==> config.mk <==
export PLATFORM = asap7
export DESIGN_NAME = watch_disp_scan
export DESIGN_NICKNAME = d
export VERILOG_FILES = /design/src/rtl/watch_disp_scan.sv
export SDC_FILE = /design/constraint.sdc
export NUM_CORES = 1
export LEC_CHECK = 0
export BUFFER_PORTS_ARGS = -buffer_cell BUFx2_ASAP7_75t_R
export CORE_ASPECT_RATIO = 0.8
export CORE_MARGIN = 1
export CORE_UTILIZATION = 55
export CORNER = TC
export CTS_CLUSTER_DIAMETER = 8
export DETAILED_ROUTE_END_ITERATION = 7
export MAX_ROUTING_LAYER = M5
export PLACE_DENSITY = 0.71
export SLEW_MARGIN = 20
export SYNTH_ARGS = -nofsm -noshare
export SYNTH_HDL_FRONTEND = slang
export SYNTH_SLANG_ARGS = --single-unit
==> constraint.sdc <==
# times in ps, capacitances in fF
create_clock -name clk -period 351 [get_ports clk]
set_clock_uncertainty 15 [all_clocks]
set_input_delay 35.1 -clock clk [delete_from_list [all_inputs] [get_ports clk]]
set_output_delay 35.1 -clock clk [all_outputs]
set_load 5 [all_outputs]
==> src/rtl/watch_disp_scan.sv <==
// Six-digit multiplexed seven-segment driver for the stopwatch.
// Re-times the BCD counts, snapshots them once per frame and scans common-anode digits.
module watch_disp_scan #(
  parameter int SCAN_DIV     = 50000,
  parameter int BLANK_CYC    = 500,
  parameter int BLINK_FRAMES = 83,
  parameter bit LZB          = 1'b1
) (
  input  logic       clk,
  input  logic       rst_n,
  input  logic [7:0] cnt_m,
  input  logic [7:0] cnt_s,
  input  logic [3:0] cnt_ms,
  input  logic [1:0] key_b,
  input  logic       key3,
  output logic [5:0] sel,
  output logic [7:0] seg
);

  localparam int SW = (SCAN_DIV > 1) ? $clog2(SCAN_DIV) : 1;
  localparam int BW = (BLINK_FRAMES > 1) ? $clog2(BLINK_FRAMES) : 1;
  localparam logic [SW-1:0] SLOT_LAST  = SW'(SCAN_DIV - 1);
  localparam logic [SW-1:0] BLANK_END  = SW'(BLANK_CYC);
  localparam logic [BW-1:0] BLINK_LAST = BW'(BLINK_FRAMES - 1);

  logic [19:0]   bus_s1, bus_s2, snap;
  logic [1:0]    keyb_s1, keyb_s2;
  logic          key3_s1, key3_s2;
  logic [SW-1:0] slot_cnt;
  logic [2:0]    idx;
  logic          pending;
  logic          blink_phase;
  logic [BW-1:0] blink_cnt;

  logic          frame_wrap;
  logic          active;
  logic [3:0]    digit_nib;
  logic [7:0]    digit_code;
  logic [5:0]    lit_sel;

  function automatic logic [7:0] bcd_to_seg(input logic [3:0] d);
    case (d)
      4'd0:    bcd_to_seg = 8'hC0;
      4'd1:    bcd_to_seg = 8'hF9;
      4'd2:    bcd_to_seg = 8'hA4;
      4'd3:    bcd_to_seg = 8'hB0;
      4'd4:    bcd_to_seg = 8'h99;
      4'd5:    bcd_to_seg = 8'h92;
      4'd6:    bcd_to_seg = 8'h82;
      4'd7:    bcd_to_seg = 8'hF8;
      4'd8:    bcd_to_seg = 8'h80;
      4'd9:    bcd_to_seg = 8'h90;
      default: bcd_to_seg = 8'hBF;
    endcase
  endfunction

  assign frame_wrap = (slot_cnt == SLOT_LAST) && (idx == 3'd5);
  assign active     = (keyb_s2 == 2'b10);

  always_ff @(posedge clk or negedge rst_n) begin
    if (!rst_n) begin
      bus_s1  <= '0;
      bus_s2  <= '0;
      keyb_s1 <= '0;
      keyb_s2 <= '0;
      key3_s1 <= 1'b0;
      key3_s2 <= 1'b0;
    end else begin
      bus_s1  <= {cnt_m, cnt_s, cnt_ms};
      bus_s2  <= bus_s1;
      keyb_s1 <= key_b;
      keyb_s2 <= keyb_s1;
      key3_s1 <= key3;
      key3_s2 <= key3_s1;
    end
  end

  always_ff @(posedge clk or negedge rst_n) begin
    if (!rst_n) begin
      slot_cnt <= '0;
      idx      <= 3'd0;
    end else if (slot_cnt == SLOT_LAST) begin
      slot_cnt <= '0;
      idx      <= (idx == 3'd5) ? 3'd0 : idx + 3'd1;
    end else begin
      slot_cnt <= slot_cnt + 1'b1;
    end
  end

  // Capture only when both sync stages agree, so a half-updated count never reaches the digits.
  always_ff @(posedge clk or negedge rst_n) begin
    if (!rst_n) begin
      snap    <= '0;
      pending <= 1'b1;
    end else begin
      if (pending && (bus_s1 == bus_s2)) begin
        snap    <= bus_s2;
        pending <= 1'b0;
      end
      if (frame_wrap)
        pending <= 1'b1;
    end
  end

  always_ff @(posedge clk or negedge rst_n) begin
    if (!rst_n) begin
      blink_phase <= 1'b1;
      blink_cnt   <= '0;
    end else if (!key3_s2) begin
      blink_phase <= 1'b1;
      blink_cnt   <= '0;
    end else if (frame_wrap) begin
      if (blink_cnt == BLINK_LAST) begin
        blink_cnt   <= '0;
        blink_phase <= ~blink_phase;
      end else begin
        blink_cnt <= blink_cnt + 1'b1;
      end
    end
  end

  always_comb begin
    digit_nib  = 4'h0;
    digit_code = 8'hFF;
    case (idx)
      3'd0: begin
        digit_nib  = snap[19:16];
        digit_code = (LZB && (digit_nib == 4'h0)) ? 8'hFF : bcd_to_seg(digit_nib);
      end
      3'd1: begin
        digit_nib  = snap[15:12];
        digit_code = bcd_to_seg(digit_nib);
      end
      3'd2: begin
        digit_nib  = snap[11:8];
        digit_code = bcd_to_seg(digit_nib);
      end
      3'd3: begin
        digit_nib  = snap[7:4];
        digit_code = bcd_to_seg(digit_nib);
      end
      3'd4: begin
        digit_nib  = snap[3:0];
        digit_code = bcd_to_seg(digit_nib);
      end
      3'd5:    digit_code = (key3_s2 && blink_phase) ? 8'h8C : 8'hFF;
      default: digit_code = 8'hFF;
    endcase
    if ((idx == 3'd1) || (idx == 3'd3))
      digit_code[7] = 1'b0;
    lit_sel = ~(6'b000001 << idx);
  end

  // seg only moves when a digit is lit, so it keeps the previous value through blanking.
  always_ff @(posedge clk or negedge rst_n) begin
    if (!rst_n) begin
      sel <= 6'h3F;
      seg <= 8'hFF;
    end else if (!active) begin
      sel <= 6'h3F;
      seg <= 8'hFF;
    end else if (slot_cnt < BLANK_END) begin
      sel <= 6'h3F;
    end else begin
      sel <= lit_sel;
      seg <= digit_code;
    end
  end

endmodule

; ---- Yosys cells after proc, flatten, opt, wreduce, memory -nomap -nowiden
; Memories as Yosys holds them, arrays and structs flattened.
; Cells that the tools add are included.
[word_totals]
out_inout_bits = 14
romBits = 560
elab_cells = 64
in_bits = 25
n_memories = 5
register_bits = 108
[mem_list]
columns = name, words, word_bits, read_ports, rd_clocked_by_memory_dff, wr, line_no
row1 = (no name shown), 16, 7, 1, 0, 0, 42  ; case (d)
row2 = (no name shown), 16, 7, 1, 0, 0, 42
row3 = (no name shown), 16, 7, 1, 0, 0, 42
row4 = (no name shown), 16, 7, 1, 0, 0, 42
row5 = (no name shown), 16, 7, 1, 0, 0, 42
[classes]
mux = 18
magnitude_cmp = 1
eq_ne = 12
n_shift = 1
bitwise_logic = 2
addsub = 3
n_reduce_logical = 8
[op_table]
columns = cell, n
row1 = 8-bit one-hot mux with 6 select lines, 1
row2 = 7-bit two-way mux, 4
row3 = 8-bit two-way mux, 3
row4 = 20-bit == test, 1
row5 = "16-bit by 1-bit adder with 16-bit output, second input constant", 1
row6 = "16-bit == test, second input constant", 1
row7 = "16-bit by 9-bit less-than comparator with 1-bit output, second input constant", 1
row8 = 16-bit two-way mux, 1
row9 = 6-bit two-way mux, 2
row10 = "7-bit by 1-bit adder with 7-bit output, second input constant", 1
row11 = "7-bit == test, second input constant", 1
row12 = "3-bit by 2-bit == test with 1-bit output, second input constant", 2
row13 = "3-bit == test, second input constant", 2
row14 = 1-bit two-way mux, 6
row15 = 6-bit NOT, 1
row16 = "1-bit by 3-bit left shift with 6-bit output, first input constant", 1
row17 = 4-bit logical NOT, 1
row18 = "2-bit by 1-bit inequality test with 1-bit output, second input constant", 2
row19 = "3-bit by 1-bit adder with 3-bit output, second input constant", 1
row20 = "3-bit by 1-bit == test with 1-bit output, second input constant", 1
row21 = 1-bit logical AND, 3
row22 = 3-bit logical NOT, 1
row23 = 3-bit two-way mux, 1
row24 = "2-bit == test, second input constant", 1
row25 = other kinds (5), 5

; ---- Logic depth before layout (Yosys ltp)
[logic_depth]
depth_word = 6
depth_mapped = 8
mapped_depth_nobuf = 6

; ---- Worst setup path after synthesis
; Ideal clock, no wire load.
[synth_timing]
kind = reg-to-reg
from = register bus_s2[18]
to = register snap[14]
setup_time_ps = 18.9
stages_incl_launch_ff = 8
setup_slack_ps = 30.3
t_arrival_ps = 286.8
n_path_buf = 1
cell_sequence = DFFASRHQNx1 XOR2x2 OR4x1 OR4x1 OR4x1 NOR2x1 BUFx3 OA21x2
[synth_via]
elab_chain_cells = 2
[synth_rtl]
columns = item, line_no
row1 = from (decl), 26  ; logic [19:0] bus_s1, bus_s2, snap;
row2 = from (signal assigned), 70  ; bus_s2 <= bus_s1;
row3 = 20-bit == test, 96  ; if (pending && (bus_s1 == bus_s2)) begin
row4 = 1-bit logical AND, 96
row5 = to (signal assigned), 97  ; snap <= bus_s2;
row6 = to (decl), 26
; No other way between the ends.
; A chain may end at the register's enable or synchronous reset.

; ---- Worst setup path in the final report
[layout_timing]
from = register bus_s2[8]
to = register snap[2]
; The elaborated chain is that of the path after synthesis.

==> results.cfg <==
[logic_synthesis]
postSynth.asyncResetShare_pct = 100
synth_area_um2 = 76.2
synth-seq-area-share_pct = 53.7
synthTopCellsByArea = DFFASRHQNx1_ASAP7_75t_R, INVx1_ASAP7_75t_R, OA21x2_ASAP7_75t_R
synthesis.yosys.warnings = 1
synth-seq-cells = 108
synthesis.instances = 488
yosysTopAreaCellShare_pct = 53.7
avgSynthCellArea_um2 = 0.156
ys_dominant_reg_cell = DFFASRHQNx1_ASAP7_75t_R
netlist.top_cell.by_area = DFFASRHQNx1_ASAP7_75t_R
ys_types = 31

[power_and_ir_drop]
p_int_mw = 0.374
pwrdens_mw_per_mm2 = 5590
p_leak_nw = 74.0
p_sw_mw = 0.161
clockPowerShare_pct = 39.9
comb_power_share_pct = 10.6
ir_drop_mv = 2.61
power.share.switching_pct = 30.2
power_frac_seq_pct = 49.5

[worst_setup_path]
critPathRequiredTime_ps = 388
crit_path_max_fanout = 21
cp-end-kind = flop
worstSetupPathType = flop to flop
reg2reg_depth = 7
worstPathArrival_ps = 377
worst_setup_path_start_kind = flop

[route]
vias_cell = 6.48
route.final.wire_length_mm = 1.40
routedLengthm2_um = 561
drc = 0
antenna_violating_nets_post_route = 0
firstDrtPassIters = 4
dr_wl_m4_um = 141
route.m3.wl_um = 678
route.vias.total = 5325
number_of_drc_markers_after_the_initial_detailed_route_iteration = 135
final_routed_wire_length_divided_by_cell_count_um = 1.70

[clocking]
cts.path.max_buffers = 2
cts_root_buffer = BUFx4_ASAP7_75t_R
cts_buffers = 9
insertion_delay_ps = 69
cts_tree = built
cts_sinks = 108
cts_resized = 0
htree_depth = 3
cts.reportedPaths.clkPinSlew_ps = 32

[finish]
layout.filler_cells = 669
most_common_cell_after_layout_fill_and_taps_aside = BUFx2_ASAP7_75t_R
area_growth_pct = 25.6
commonest_cells_after_routing_fill_and_taps_aside = BUFx2_ASAP7_75t_R, DFFASRHQNx1_ASAP7_75t_R, TIEHIx1_ASAP7_75t_R
final_nets = 766
final_layout_size_suffix_gt1_share_pct = 36.5
antenna_cells = 0

[timing]
achievable-frequency_ghz = 2.94
fin_setup_tns_ps = 0
setup_viol_count_final = 0
timing.final.max_slew_violations = 0
max_slew.worst_pin.slew_ps = 175
final_min_period_over_clock_period_pct = 96.9
slew_headroom_pct = 45.4
grt_setup_unrepaired = no
finalWorstPathRequiredPeriod_ps = 340
hold_violations_final = 0
fin_worst_hold_slack_ps = 10.6

[grt]
globalRouteOverflowTotal = 0
global_route.usage.total_pct = 12.4
grt_max_degree = 65
global_route_wire_length_before_repair_mm = 2.29
first_global_vias = 4854

[die]
row_count = 38
overall_die_area_um2 = 190
core_area_um2 = 135
boundaryPins = 39
start_util_pct = 56.6
die_width_um = 15.2
floorplan.die.height_um = 12.5

[place]
place.gp.congestion = 0.626
dpl.hpwl_um = 987
numPortBuffers = 38

[job]
cap_viol_max_count = 0

[hold_path]
hold_class = input port to asynchronous set/reset pin

[run_status]
run_status = finished clean
## worst paths after layout
check / slack (ps) / to / from
hold / removal: 11 / bus_s2[10] / rst_n
setup / recovery: 11 / snap[2] / bus_s2[8]
hold reg to reg: 28 / keyb_s2[1] / keyb_s1[1]
min in group clk: 15 / bus_s1[8] / cnt_s[4]
setup reg to reg: 11 / snap[2] / bus_s2[8]
max in group asynchronous: 189 / sel[3] / rst_n
## stage by stage
step | area, um2 | setup WS (ps) | instances | utilization (%) | total power, mW
after floorplan | 80.9 | 30.3 | 595 | - | 0.296
after detailed placement | 86.4 | 20.3 | 710 | 64.1 | 0.311
after global routing | 95.7 | 1.89 | 822 | 71.1 | 0.552
after global placement | 86.4 | 22.8 | 710 | 64.1 | 0.311
after CTS | 95.7 | 13.3 | 822 | 71.1 | 0.536
final | 95.7 | 10.9 | 822 | 71.1 | 0.535
## final cells by class
type	count	area [um2]	share of cell area, %
well taps	76	2.22	2.31
inverters	78	3.41	3.56
tie cells	108	4.72	4.93
multi-input cells	283	30.4	31.8
clock inverters	4	0.875	0.914
clock buffers	12	1.50	1.57
flip-flops and latches	108	40.9	42.8
repair buffers	153	11.6	12.1
## per-layer routing
layer	vias up	GRT usage, %	part of all wire [%]
M7	-	-	0
M6	0	-	0
M5	0	1.57	1.4
M4	21	3.48	10
M3	309	18.7	48
M2	2954	22.8	40
M1	2041	-	-
## flip-flops by register name (all words and copies together) (netlist names), 2 cells and up
register	flops
blink_cnt	7
bus_s1	20
bus_s2	20
idx	3
keyb_s1	2
keyb_s2	2
seg	8
sel	6
slot_cnt	16
snap	20
## critical path, stage by stage (launching register included)
cell and delay (ps):
DFFASRHQNx1_ASAP7_75t_R 73, XOR2x2_ASAP7_75t_R 32, OR4x1_ASAP7_75t_R 38, OR4x1_ASAP7_75t_R 39
OR4x1_ASAP7_75t_R 47, NOR2x1_ASAP7_75t_R 16, BUFx6f_ASAP7_75t_R 32, OA21x2_ASAP7_75t_R 28
## kinds of logic after synthesis
family / Yosys count / share of synthesized area (%)
AO/OA/AOI/OAI: 113 / 16.8
XOR/XNOR: 28 / 5.89
adder cells (fa/ha/maj): 4 / 0.688
buffers and inverters: 96 / 6.31
flip-flops: 108 / 53.7
other: 1 / 0.0574
AND/OR/NAND/NOR: 138 / 16.6
## synthesized netlist by cell type (12+ instances only)
cell                     count
AOI21x1_ASAP7_75t_R         19
NAND2x1_ASAP7_75t_R         17
AND2x2_ASAP7_75t_R          15
INVx1_ASAP7_75t_R           78
OR4x1_ASAP7_75t_R           20
AND3x1_ASAP7_75t_R          19
XOR2x2_ASAP7_75t_R          19
OR3x1_ASAP7_75t_R           34
OAI21x1_ASAP7_75t_R         13
OA21x2_ASAP7_75t_R          31
BUFx2_ASAP7_75t_R           12
DFFASRHQNx1_ASAP7_75t_R    108
AO21x1_ASAP7_75t_R          23
## power groups by stage
| stage | clock, mW | combinational, mW | sequential [mW] |
|---|---|---|---|
| finish | 0.213 | 0.0568 | 0.265 |
| global route | 0.227 | 0.0601 | 0.265 |
| CTS | 0.216 | 0.0554 | 0.265 |
| detailed placement | 0 | 0.0379 | 0.274 |
| global placement | 0 | 0.0377 | 0.273 |
| floorplan | 0 | 0.0237 | 0.273 |
## what timing repair did
item                                   in CTS  in global routing
setup buffers                               0                  0
setup endpoints to repair                   0                  0
hold buffers                               96                  0
endpoints found under the hold margin      54                  0
Note: power is estimated with default switching activity, not from simulation.
